`config.mk`:
```
export PLATFORM = ihp-sg13g2
export DESIGN_NAME = contador_regressivo_segundos
export DESIGN_NICKNAME = d
export VERILOG_FILES = /design/src/rtl/contador_regressivo_segundos_pkg.sv /design/src/rtl/contador_regressivo_segundos_digito.sv /design/src/rtl/contador_regressivo_segundos.sv
export SDC_FILE = /design/constraint.sdc
export NUM_CORES = 1
export LEC_CHECK = 0
export ABC_AREA = 1
export BUFFER_PORTS_ARGS = -buffer_cell sg13g2_buf_2
export CAP_MARGIN = 40
export CELL_PAD_IN_SITES_DETAIL_PLACEMENT = 0
export CELL_PAD_IN_SITES_GLOBAL_PLACEMENT = 1
export CORE_MARGIN = 17
export CORE_UTILIZATION = 30
export CTS_BUF_LIST = sg13g2_buf_4
export CTS_CLUSTER_DIAMETER = 60
export DETAILED_ROUTE_END_ITERATION = 12
export PLACE_DENSITY = 0.68
export RECOVER_POWER = 25
export SYNTH_ARGS = -nofsm -noshare
export SYNTH_HDL_FRONTEND = slang
export SYNTH_SLANG_ARGS = --single-unit
```
`constraint.sdc`:
```
create_clock -name clk -period 2.55 [get_ports clk]
set_input_delay 0.765 -clock clk [delete_from_list [all_inputs] [get_ports clk]]
set_output_delay 0.765 -clock clk [all_outputs]
set_load 0.1 [all_outputs]
```
`src/rtl/contador_regressivo_segundos_pkg.sv`:
```
// Shared definitions for the seconds countdown: FSM states,
// BCD constants and the preset clamp helper.
package contador_regressivo_segundos_pkg;

  typedef enum logic [1:0] {
    PARADO   = 2'd0,
    CONTANDO = 2'd1,
    PAUSADO  = 2'd2,
    FIM      = 2'd3
  } estado_t;

  localparam logic [3:0] ZERO_BCD = 4'd0;
  localparam int MAX_UNIDADE_DEF = 9;
  localparam int MAX_DEZENA_DEF  = 5;

  function automatic logic [3:0] limitaBcd(
    input logic [3:0] valor,
    input logic [3:0] limite
  );
    return (valor > limite) ? limite : valor;
  endfunction

endpackage

```
`src/rtl/contador_regressivo_segundos_digito.sv`:
```
// One BCD down-counting digit with load, enable and borrow out.
// Borrow is high when enabled while the digit sits at zero.
module digito_regressivo
  import contador_regressivo_segundos_pkg::*;
#(
  parameter int MAX = MAX_UNIDADE_DEF
) (
  input  logic       clk,
  input  logic       clear,
  input  logic       carregar,
  input  logic [3:0] valorCarga,
  input  logic       habilitar,
  output logic [3:0] q,
  output logic       emprestimo
);

  localparam logic [3:0] MAX_BCD = 4'(MAX);

  logic emZero;

  assign emZero     = (q == ZERO_BCD);
  assign emprestimo = habilitar && emZero;

  // load has priority over counting; zero wraps to the digit max
  always_ff @(posedge clk) begin
    if (clear) begin
      q <= ZERO_BCD;
    end else if (carregar) begin
      q <= limitaBcd(valorCarga, MAX_BCD);
    end else if (habilitar) begin
      q <= emZero ? MAX_BCD : q - 4'd1;
    end
  end

endmodule

```
`src/rtl/contador_regressivo_segundos.sv`:
```
// Seconds countdown (MM:SS seconds half) with borrow to minutes.
// Optional RECARGA_AUTOMATICA_EN: reload last preset at end.
module contador_regressivo_segundos
  import contador_regressivo_segundos_pkg::*;
#(
  parameter int MAX_DEZENA  = MAX_DEZENA_DEF,
  parameter int MAX_UNIDADE = MAX_UNIDADE_DEF
) (
  input  logic       clk,
  input  logic       clear,
  input  logic       tick,
  input  logic       carregar,
  input  logic [3:0] presetUnidade,
  input  logic [3:0] presetDezena,
  input  logic       iniciar,
  input  logic       pausar,
  input  logic       minutosZero,
  output logic [3:0] qUnidade,
  output logic [3:0] qDezena,
  output logic       emprestimo,
  output logic       fim
);

  estado_t estado;

  logic       cargaOk;
  logic       tickAtivo;
  logic       zeroAtual;
  logic       fimCond;
  logic       contaEn;
  logic       bUnidade;
  logic       bDezena;
  logic       carregaDig;
  logic [3:0] cargaUnidade;
  logic [3:0] cargaDezena;

  assign cargaOk   = carregar && (estado != CONTANDO);
  assign tickAtivo = tick && (estado == CONTANDO);
  assign zeroAtual = (qUnidade == ZERO_BCD)
                  && (qDezena == ZERO_BCD);
  assign fimCond   = tickAtivo && zeroAtual && minutosZero;
  assign contaEn   = tickAtivo && !fimCond;

`ifdef RECARGA_AUTOMATICA_EN
  logic [3:0] guardaUnidade;
  logic [3:0] guardaDezena;

  // remember the clamped preset so the end of count can reload it
  always_ff @(posedge clk) begin
    if (clear) begin
      guardaUnidade <= ZERO_BCD;
      guardaDezena  <= ZERO_BCD;
    end else if (cargaOk) begin
      guardaUnidade <= limitaBcd(presetUnidade, 4'(MAX_UNIDADE));
      guardaDezena  <= limitaBcd(presetDezena, 4'(MAX_DEZENA));
    end
  end

  assign carregaDig   = cargaOk || fimCond;
  assign cargaUnidade = cargaOk ? presetUnidade : guardaUnidade;
  assign cargaDezena  = cargaOk ? presetDezena : guardaDezena;
`else
  assign carregaDig   = cargaOk;
  assign cargaUnidade = presetUnidade;
  assign cargaDezena  = presetDezena;
`endif

  digito_regressivo #(
    .MAX(MAX_UNIDADE)
  ) uUnidade (
    .clk       (clk),
    .clear     (clear),
    .carregar  (carregaDig),
    .valorCarga(cargaUnidade),
    .habilitar (contaEn),
    .q         (qUnidade),
    .emprestimo(bUnidade)
  );

  digito_regressivo #(
    .MAX(MAX_DEZENA)
  ) uDezena (
    .clk       (clk),
    .clear     (clear),
    .carregar  (carregaDig),
    .valorCarga(cargaDezena),
    .habilitar (bUnidade),
    .q         (qDezena),
    .emprestimo(bDezena)
  );

  // control FSM; borrow out of the tens digit means 00 -> max wrap
  always_ff @(posedge clk) begin
    if (clear) begin
      estado     <= PARADO;
      emprestimo <= 1'b0;
      fim        <= 1'b0;
    end else begin
      emprestimo <= bDezena;
      fim        <= 1'b0;
      if (cargaOk) begin
        estado <= PARADO;
      end else begin
        unique case (estado)
          PARADO, PAUSADO: begin
            if (iniciar && !pausar) estado <= CONTANDO;
          end
          CONTANDO: begin
            if (fimCond) begin
              fim <= 1'b1;
`ifdef RECARGA_AUTOMATICA_EN
              if (pausar) estado <= PAUSADO;
`else
              estado <= FIM;
`endif
            end else if (pausar) begin
              estado <= PAUSADO;
            end
          end
          FIM: begin
            fim <= 1'b1;
          end
          default: estado <= PARADO;
        endcase
      end
    end
  end

endmodule

```
==> results_dict.tcl, run 1 <==
set metrics [dict create \
    avgRoutedWirePerCell_um 18.6 \
    cp_top_family "buffers and inverters" \
    diodes 0 \
    min_period_ps 1450 \
    crit_path_end_kind "primary output" \
    yosysTopAreaCell "dfrbpq_1" \
    dp.cells 134 \
    synth_warnings 1 \
    tightest_slew_ps 418 \
    post_cts_resized 0 \
    htree_levels 1 \
    hold-worst-slack_ps 295 \
    status "finished, final reports clean" \
    cts_root_buffer "buf_4" \
    postPlaceCellArea_um2 1650 \
    cts_buffers 3 \
    grt_overflow 0 \
    max_freq_mhz 688 \
    final_cell_mix "21 x buf_2, 18 x nand2_1, 12 x dfrbpq_1, 12 x tiehi, 10 x a21oi_1" \
    hold_buffers 0 \
    num_rows 17 \
    synth_cells 99 \
    drv_cap 0 \
    relSlewSlack 0.833 \
    nWellTaps 0 \
    ios 25 \
    yosys-top-cells-area "dfrbpq_1 43%, nand2_1 9.0%, a21oi_1 6.6%, nand3_1 4.7%, o21ai_1 4.7%" \
    drcViolationCount 0 \
    cp_max_fo 2 \
    multi_input_area_um2 666 \
    grt_max_degree 9 \
    clk_pin_slew_ps 40 \
    die_y_um 101 \
    io_buffers 24 \
    die-width_um 101 \
    final_util 0.391 \
    tritoncts "built" \
    final_common_cell "buf_2" \
    drt_wl_total_mm 2.55 \
    cp-start-kind "flip-flop" \
    vias 704 \
    grt_pass1_wl_mm 4.41 \
    cts_setup_buffers 0 \
    drv_fanout 0 \
    final_cell_area_um2 1680 \
    core_um2 4290 \
    leakagePower_uw 0.166 \
    crit_required_ps 1790 \
    firstDrtPassIters 4 \
    yosys.cell_types.count 24 \
    globalRouteTotalUtil 0.0384 \
    cpMaxStageDelayCell "buf_1" \
    synth_seq_cells 12 \
    grt_pass1_vias 796 \
    drtIter0Drc 28 \
    path_class "reg2out" \
    setup_tns_ps 0 \
    cellPowerDensity_nw_per_um2 278 \
    fin_cells 137 \
    slew_violations 0 \
    cts.sinks 12 \
    cts.path.max_buffers 2 \
    syn_avg_cell_area_um2 13.8 \
    syn_to_final_growth_pct 22.9 \
    worstPathArrival_ps 690 \
    drtAntennaViolNets 0 \
    route.metal3.wl_mm 1.21 \
    setup-violations-final 0 \
    slowest_delay_ps 340 \
    nets 154 \
    drive_above_1_share 0.255 \
    antenna_found_initial 0 \
    wl_metal2_mm 1.33 \
    die_area_um2 10300 \
    wl_metal4_um 14 \
    initial_utilization 0.318 \
    gp_congestion 0.486 \
    fill_cells 299 \
    hpwl_mm 2.16 \
    rsz0062_at_grt "no" \
    vias_per_cell 5.14 \
    synth_top_area_frac 0.431 \
    clkLatencyLatePin_ps 170 \
    ir_drop_v 0.00123 \
    fin_crit_sh 0.570 \
    seq_area_frac_synth 0.431 \
    path_cells "buf_1" \
    hp-class "reg2reg" \
    fin_worst_skew_ps 5.72 \
    path_buf_inv 1 \
    ff_latch_area_um2 588 \
    synth_area_um2 1360 \
    synth_flop_cell "dfrbpq_1" \
    finalHoldViolCount 0 \
]
==> report_power, final <==
group,total (uW),internal [uW],switching (uW)
registers,278,269,9.53
clock network,82.2,43.3,38.7
logic,105,33.0,71.8
==> cell type report <==
type                       count  share of cell area
inverter                      11              0.0433
timing repair buffer          25               0.131
tie                           12              0.0519
sequential                    12               0.351
multi-input combinational     74               0.397
clock buffer                   3              0.0260
==> state kept, by name, indices dropped and copies added, names as in the netlist <==
| signal | count |
|---|---|
| fim | 1 |
| emprestimo | 1 |
| uDezena.q | 4 |
| uUnidade.q | 4 |
| estado | 2 |
==> layer usage <==
metal   vias up  global-route usage  part of all wire
Metal1      399                   -                 -
Metal2      299              0.0874              0.52
Metal5        -                   0                 0
Metal4        0                   0            0.0055
Metal3        6              0.0685              0.47
==> Yosys cell counts, types with 2 or more instances <==
| library cell | count |
|---|---|
| nand2_2 | 4 |
| nor2_2 | 3 |
| a21oi_1 | 10 |
| nand2_1 | 17 |
| inv_4 | 2 |
| nand2b_2 | 2 |
| inv_1 | 8 |
| nor3_1 | 4 |
| o21ai_1 | 7 |
| nor2b_1 | 3 |
| dfrbpq_1 | 12 |
| a22oi_1 | 2 |
| nand3_1 | 7 |
| nor2_1 | 8 |
==> cell families after synthesis <==
logic type	after synthesis	share of synthesized area
other cells	1	0.00532
simple gates	53	0.343
compound gates	19	0.129
flops	12	0.431
xor+xnor	2	0.0213
buf+inv	12	0.0705
==> stage by stage <==
step           total power (uW)  worst slack, ps
2_1_floorplan               363             1210
3_3_place_gp                388              957
3_5_place_dp                387              915
4_1_cts                     471             1070
5_1_grt                     490              978
6_report                    465             1100
==> worst paths after layout <==
check / startpoint / cells after the start / slack, ps / endpoint
worst max register to register: estado[0] / 7 / 1410 / uDezena.q[3]
worst min-delay path: uDezena.q[3] / 2 / 300 / uDezena.q[3]
worst max-delay path: uDezena.q[3] / 1 / 1100 / qDezena[3]
worst min register to register: uDezena.q[3] / 2 / 300 / uDezena.q[3]
Power figures use the tool's default switching activity.
==> run 2, diff against run 1 <==
--- a/config.mk
+++ b/config.mk
@@ -5,7 +5,7 @@
 export SDC_FILE = /design/constraint.sdc
 export NUM_CORES = 1
 export LEC_CHECK = 0
-export ABC_AREA = 1
+export ABC_AREA = 0
 export BUFFER_PORTS_ARGS = -buffer_cell sg13g2_buf_2
 export CAP_MARGIN = 40
 export CELL_PAD_IN_SITES_DETAIL_PLACEMENT = 0
@@ -15,7 +15,7 @@
 export CTS_BUF_LIST = sg13g2_buf_4
 export CTS_CLUSTER_DIAMETER = 60
 export DETAILED_ROUTE_END_ITERATION = 12
-export PLACE_DENSITY = 0.68
+export PLACE_DENSITY = 0.7
 export RECOVER_POWER = 25
 export SYNTH_ARGS = -nofsm -noshare
 export SYNTH_HDL_FRONTEND = slang
==> constraint.sdc (replaced) <==
create_clock -name clk -period 1.2 [get_ports clk]
set_input_delay 0.36 -clock clk [delete_from_list [all_inputs] [get_ports clk]]
set_output_delay 0.36 -clock clk [all_outputs]
set_load 0.1 [all_outputs]
==> results_dict.tcl, run 2 <==
set metrics [dict create \
    htree_levels 1 \
    min_period_ps 1130 \
    initial_utilization 0.313 \
    fin_worst_skew_ps 6.08 \
    setup_tns_ps 0 \
    multi_input_area_um2 680 \
    hpwl_mm 2.24 \
    grt_pass1_wl_mm 4.47 \
    grt_pass1_vias 753 \
    avgRoutedWirePerCell_um 21.4 \
    grt_max_degree 9 \
    drv_fanout 0 \
    drv_cap 0 \
    leakagePower_uw 0.165 \
    syn_to_final_growth_pct 26.4 \
    tightest_slew_ps 417 \
    num_rows 17 \
    ff_latch_area_um2 593 \
    nWellTaps 0 \
    synth_warnings 1 \
    firstDrtPassIters 4 \
    clk_pin_slew_ps 40 \
    die_area_um2 10100 \
    yosys-top-cells-area "dfrbpq_1 44%, a221oi_1 6.5%, a21oi_1 4.8%, o21ai_1 4.1%, nand2_1 3.3%" \
    synth_seq_cells 12 \
    drtAntennaViolNets 0 \
    seq_area_frac_synth 0.441 \
    gp_congestion 0.491 \
    synth.most_common_cell "dfrbpq_1" \
    cellPowerDensity_nw_per_um2 548 \
    drtIter0Drc 73 \
    die_y_um 101 \
    synth_flop_cell "dfrbpq_1" \
    drt_wl_total_mm 2.74 \
    nets 144 \
    hp-class "reg2reg" \
    path_class "reg2out" \
    status "finished, final reports clean" \
    gr-usage-metal2 0.111 \
    diodes 0 \
    grt-busiest-layer "Metal2" \
    yosys.cell_types.count 29 \
    hold-worst-slack_ps 328 \
    yosysTopAreaCell "dfrbpq_1" \
    synth_area_um2 1330 \
    cts.path.max_buffers 2 \
    antenna_found_initial 0 \
    synth_cells 87 \
    syn_avg_cell_area_um2 15.3 \
    grt_util_metal4 0 \
    synth_common_cells "12 x dfrbpq_1, 7 x a21oi_1" \
    metal3_usage 0.0593 \
    cp-start-kind "flip-flop" \
    largestRegisters "uDezena.q: 4 flops, uUnidade.q: 4 flops, estado: 2 flops" \
    tritoncts "built" \
    synth_top_area_frac 0.441 \
    cp_max_fo 8 \
    vias_per_cell 5.44 \
    cts_buffers 3 \
    worstPathArrival_ps 770 \
    crit_path_end_kind "primary output" \
    rsz0062_at_grt "no" \
    setup-violations-final 0 \
    grt_overflow 0 \
    hold_buffers 0 \
    final_cell_mix "21 x buf_2, 12 x tiehi, 9 x dfrbpq_1" \
    finalHoldViolCount 0 \
    ir_drop_v 0.00112 \
    preCtsSetupSlack_ps 47.2 \
    post_cts_resized 0 \
    globalRouteTotalUtil 0.0408 \
    vias 696 \
    cts.sinks 12 \
    cts_setup_buffers 0 \
    io_buffers 24 \
    max_freq_mhz 887 \
    relSlewSlack 0.834 \
    die-width_um 101 \
    ios 25 \
    fin_crit_sh 0.939 \
    crit_required_ps 840 \
    clkLatencyLatePin_ps 170 \
    drive_above_1_share 0.250 \
    final_common_cell "buf_2" \
    core_um2 4260 \
    fill_cells 283 \
    slew_violations 0 \
    drcViolationCount 0 \
    cts_root_buffer "buf_4" \
    fin_ws_ps 72.8 \
]
## run 2: cell type report
class	count	share of cell area
inverter	5	0.0161
clock buffer	3	0.0258
multi-input combinational	66	0.404
tie	12	0.0517
sequential	12	0.352
timing repair buffer	29	0.147
clock inverter	1	0.00323
## run 2: critical path, stage by stage (launching register included)
cell and delay, ps:
dfrbpq_2 190, buf_1 150, buf_2 260
## run 2: power breakdown
part           switching [uW]  total [uW]  internal, uW
Clock                    83.9         179          94.5
Sequential               13.3         576           562
Combinational             115         169          54.0
## run 2: path summary, 6_finish.rpt
kind	start	slack, ps	end	depth (start not counted)
max	uUnidade.q[0]	70	qUnidade[0]	2
min	uUnidade.q[2]	330	uUnidade.q[2]	2
max reg2reg	uUnidade.q[1]	120	estado[1]	4
min reg2reg	uUnidade.q[2]	330	uUnidade.q[2]	2
## run 2: stage by stage
step                 util  instances  instance area (um2)  power (uW)
floorplan               -         98                 1420         703
detailed placement  0.386        124                 1640         751
CTS                 0.398        128                 1690         932
global placement    0.386        124                 1640         751
finish              0.396        128                 1690         923
global route        0.396        128                 1690         962
## run 2: logic make-up (layout without fill, tap and decap cells)
kind of cell,after synthesis,in the layout,share of synthesized area
buf+inv,8,38,0.0435
compound gates,22,22,0.184
mux,1,1,0.0136
other cells,1,12,0.00544
flops,12,12,0.441
simple gates,43,43,0.313
## run 2: metal layers
metal	wire length, um	part of all wire
Metal3	1180	0.43
Metal5	0	0
Metal4	35	0.013
Metal2	1520	0.56
==> run 3, diff against run 2 <==
--- a/config.mk
+++ b/config.mk
@@ -8,7 +8,7 @@
 export ABC_AREA = 0
 export BUFFER_PORTS_ARGS = -buffer_cell sg13g2_buf_2
 export CAP_MARGIN = 40
-export CELL_PAD_IN_SITES_DETAIL_PLACEMENT = 0
+export CELL_PAD_IN_SITES_DETAIL_PLACEMENT = 1
 export CELL_PAD_IN_SITES_GLOBAL_PLACEMENT = 1
 export CORE_MARGIN = 17
 export CORE_UTILIZATION = 30
==> results_dict.tcl, run 3 (same netlist as run 2, synthesis figures left out) <==
set metrics [dict create \
    status "finished, final reports clean" \
    cts_root_buffer "buf_4" \
    htree_levels 1 \
    rr_worst_depth 4 \
    setup-violations-final 0 \
    internal_power_uw 711 \
    die_area_um2 10100 \
    nets 144 \
    die_y_um 101 \
    firstDrtPassIters 4 \
    tritoncts "built" \
    max_freq_mhz 881 \
    crit_required_ps 840 \
    fin_worst_skew_ps 6.05 \
    nWellTaps 0 \
    drv_fanout 0 \
    cts_buffers 3 \
    vias_per_cell 5.50 \
    cts_setup_buffers 0 \
    cp_max_fo 8 \
    drt_wl_total_mm 2.95 \
    gp_congestion 0.491 \
    hold-worst-slack_ps 334 \
    largestRegisters "uDezena.q: 4 flops, uUnidade.q: 4 flops, estado: 2 flops" \
    vias 704 \
    clk_pin_slew_ps 40 \
    tightest_slew_ps 415 \
    cts.sinks 12 \
    diodes 0 \
    crit_path_end_kind "primary output" \
    final_cell_mix "22 x buf_2, 12 x tiehi, 10 x dfrbpq_1" \
    ios 25 \
    core_um2 4260 \
    io_buffers 24 \
    cp-start-kind "flip-flop" \
    syn_to_final_growth_pct 26.4 \
    initial_utilization 0.313 \
    combinationalPowerShare 0.184 \
    setup_tns_ps 0 \
    cts.path.max_buffers 2 \
    avgRoutedWirePerCell_um 23.0 \
    finalHoldViolCount 0 \
    min_period_ps 1130 \
    swShare 0.231 \
    fin_crit_sh 0.946 \
    cellPowerDensity_nw_per_um2 549 \
    hpwl_mm 2.45 \
    drtIter0Drc 20 \
    leakagePower_uw 0.154 \
    grt_pass1_vias 801 \
    globalRouteTotalUtil 0.0448 \
    post_cts_resized 0 \
    grt_pass1_wl_mm 4.94 \
    holdPathStages 1 \
    final_common_cell "buf_2" \
    drv_cap 0 \
    slew_violations 0 \
    power.switching_uw 214 \
    grt_max_degree 9 \
    ir_drop_v 0.00307 \
    p_seq_frac 0.622 \
    num_rows 17 \
    die-width_um 101 \
    grt_overflow 0 \
    hp-class "reg2reg" \
    antenna_found_initial 0 \
    worstPathArrival_ps 770 \
    drtAntennaViolNets 0 \
    drcViolationCount 0 \
    rsz0062_at_grt "no" \
    drive_above_1_share 0.250 \
    hold_buffers 0 \
    clkLatencyLatePin_ps 170 \
    path_class "reg2out" \
    pwr-share-clk 0.194 \
    relSlewSlack 0.834 \
]
-- run 3: final cells by class --
cell class / count / area, um2
fill: 327 / 2570
multi-input combinational: 66 / 680
sequential: 12 / 591
timing repair buffer: 29 / 250
tie: 12 / 87.1
clock buffer: 3 / 43.5
inverter: 5 / 27.2
clock inverter: 1 / 5.44
-- run 3: worst max-delay path, stage by stage (launching register included) --
cell      delay [ps]
dfrbpq_2         190
buf_1            150
buf_2            260
-- run 3: final timing paths --
check                                    from           to  slack (ps)
worst max-delay path            uUnidade.q[0]  qUnidade[0]          70
worst min register to register   uDezena.q[3]   emprestimo         330
worst min-delay path             uDezena.q[3]   emprestimo         330
worst max register to register  uUnidade.q[2]    estado[0]         120
-- run 3: per-layer routing --
layer / routed length, um / up-vias / track usage
Metal3: 1200 / 8 / 0.0631
Metal4: 41 / 0 / 0
Metal2: 1710 / 304 / 0.124
Metal5: 0 / - / 0
Metal1: - / 392 / -
-- run 3: through the flow --
step                std cells  setup slack, ps   util  power [uW]  cell area [um2]
finish                    128             65.4  0.396         925             1690
global route              128             13.7  0.396         966             1690
CTS                       128             54.0  0.398         936             1690
detailed placement        124             51.6  0.386         754             1640
global placement          124             77.8  0.386         751             1640
floorplan                  98             1.89      -         703             1420
-- run 3: power by group through the flow --
stage | Sequential [uW] | Clock (uW) | Combinational (uW)
2_1_floorplan | 640 | 0 | 62.5
3_3_place_gp | 582 | 0 | 169
3_5_place_dp | 583 | 0 | 171
4_1_cts | 575 | 189 | 172
5_1_grt | 577 | 203 | 186
6_report | 575 | 179 | 171
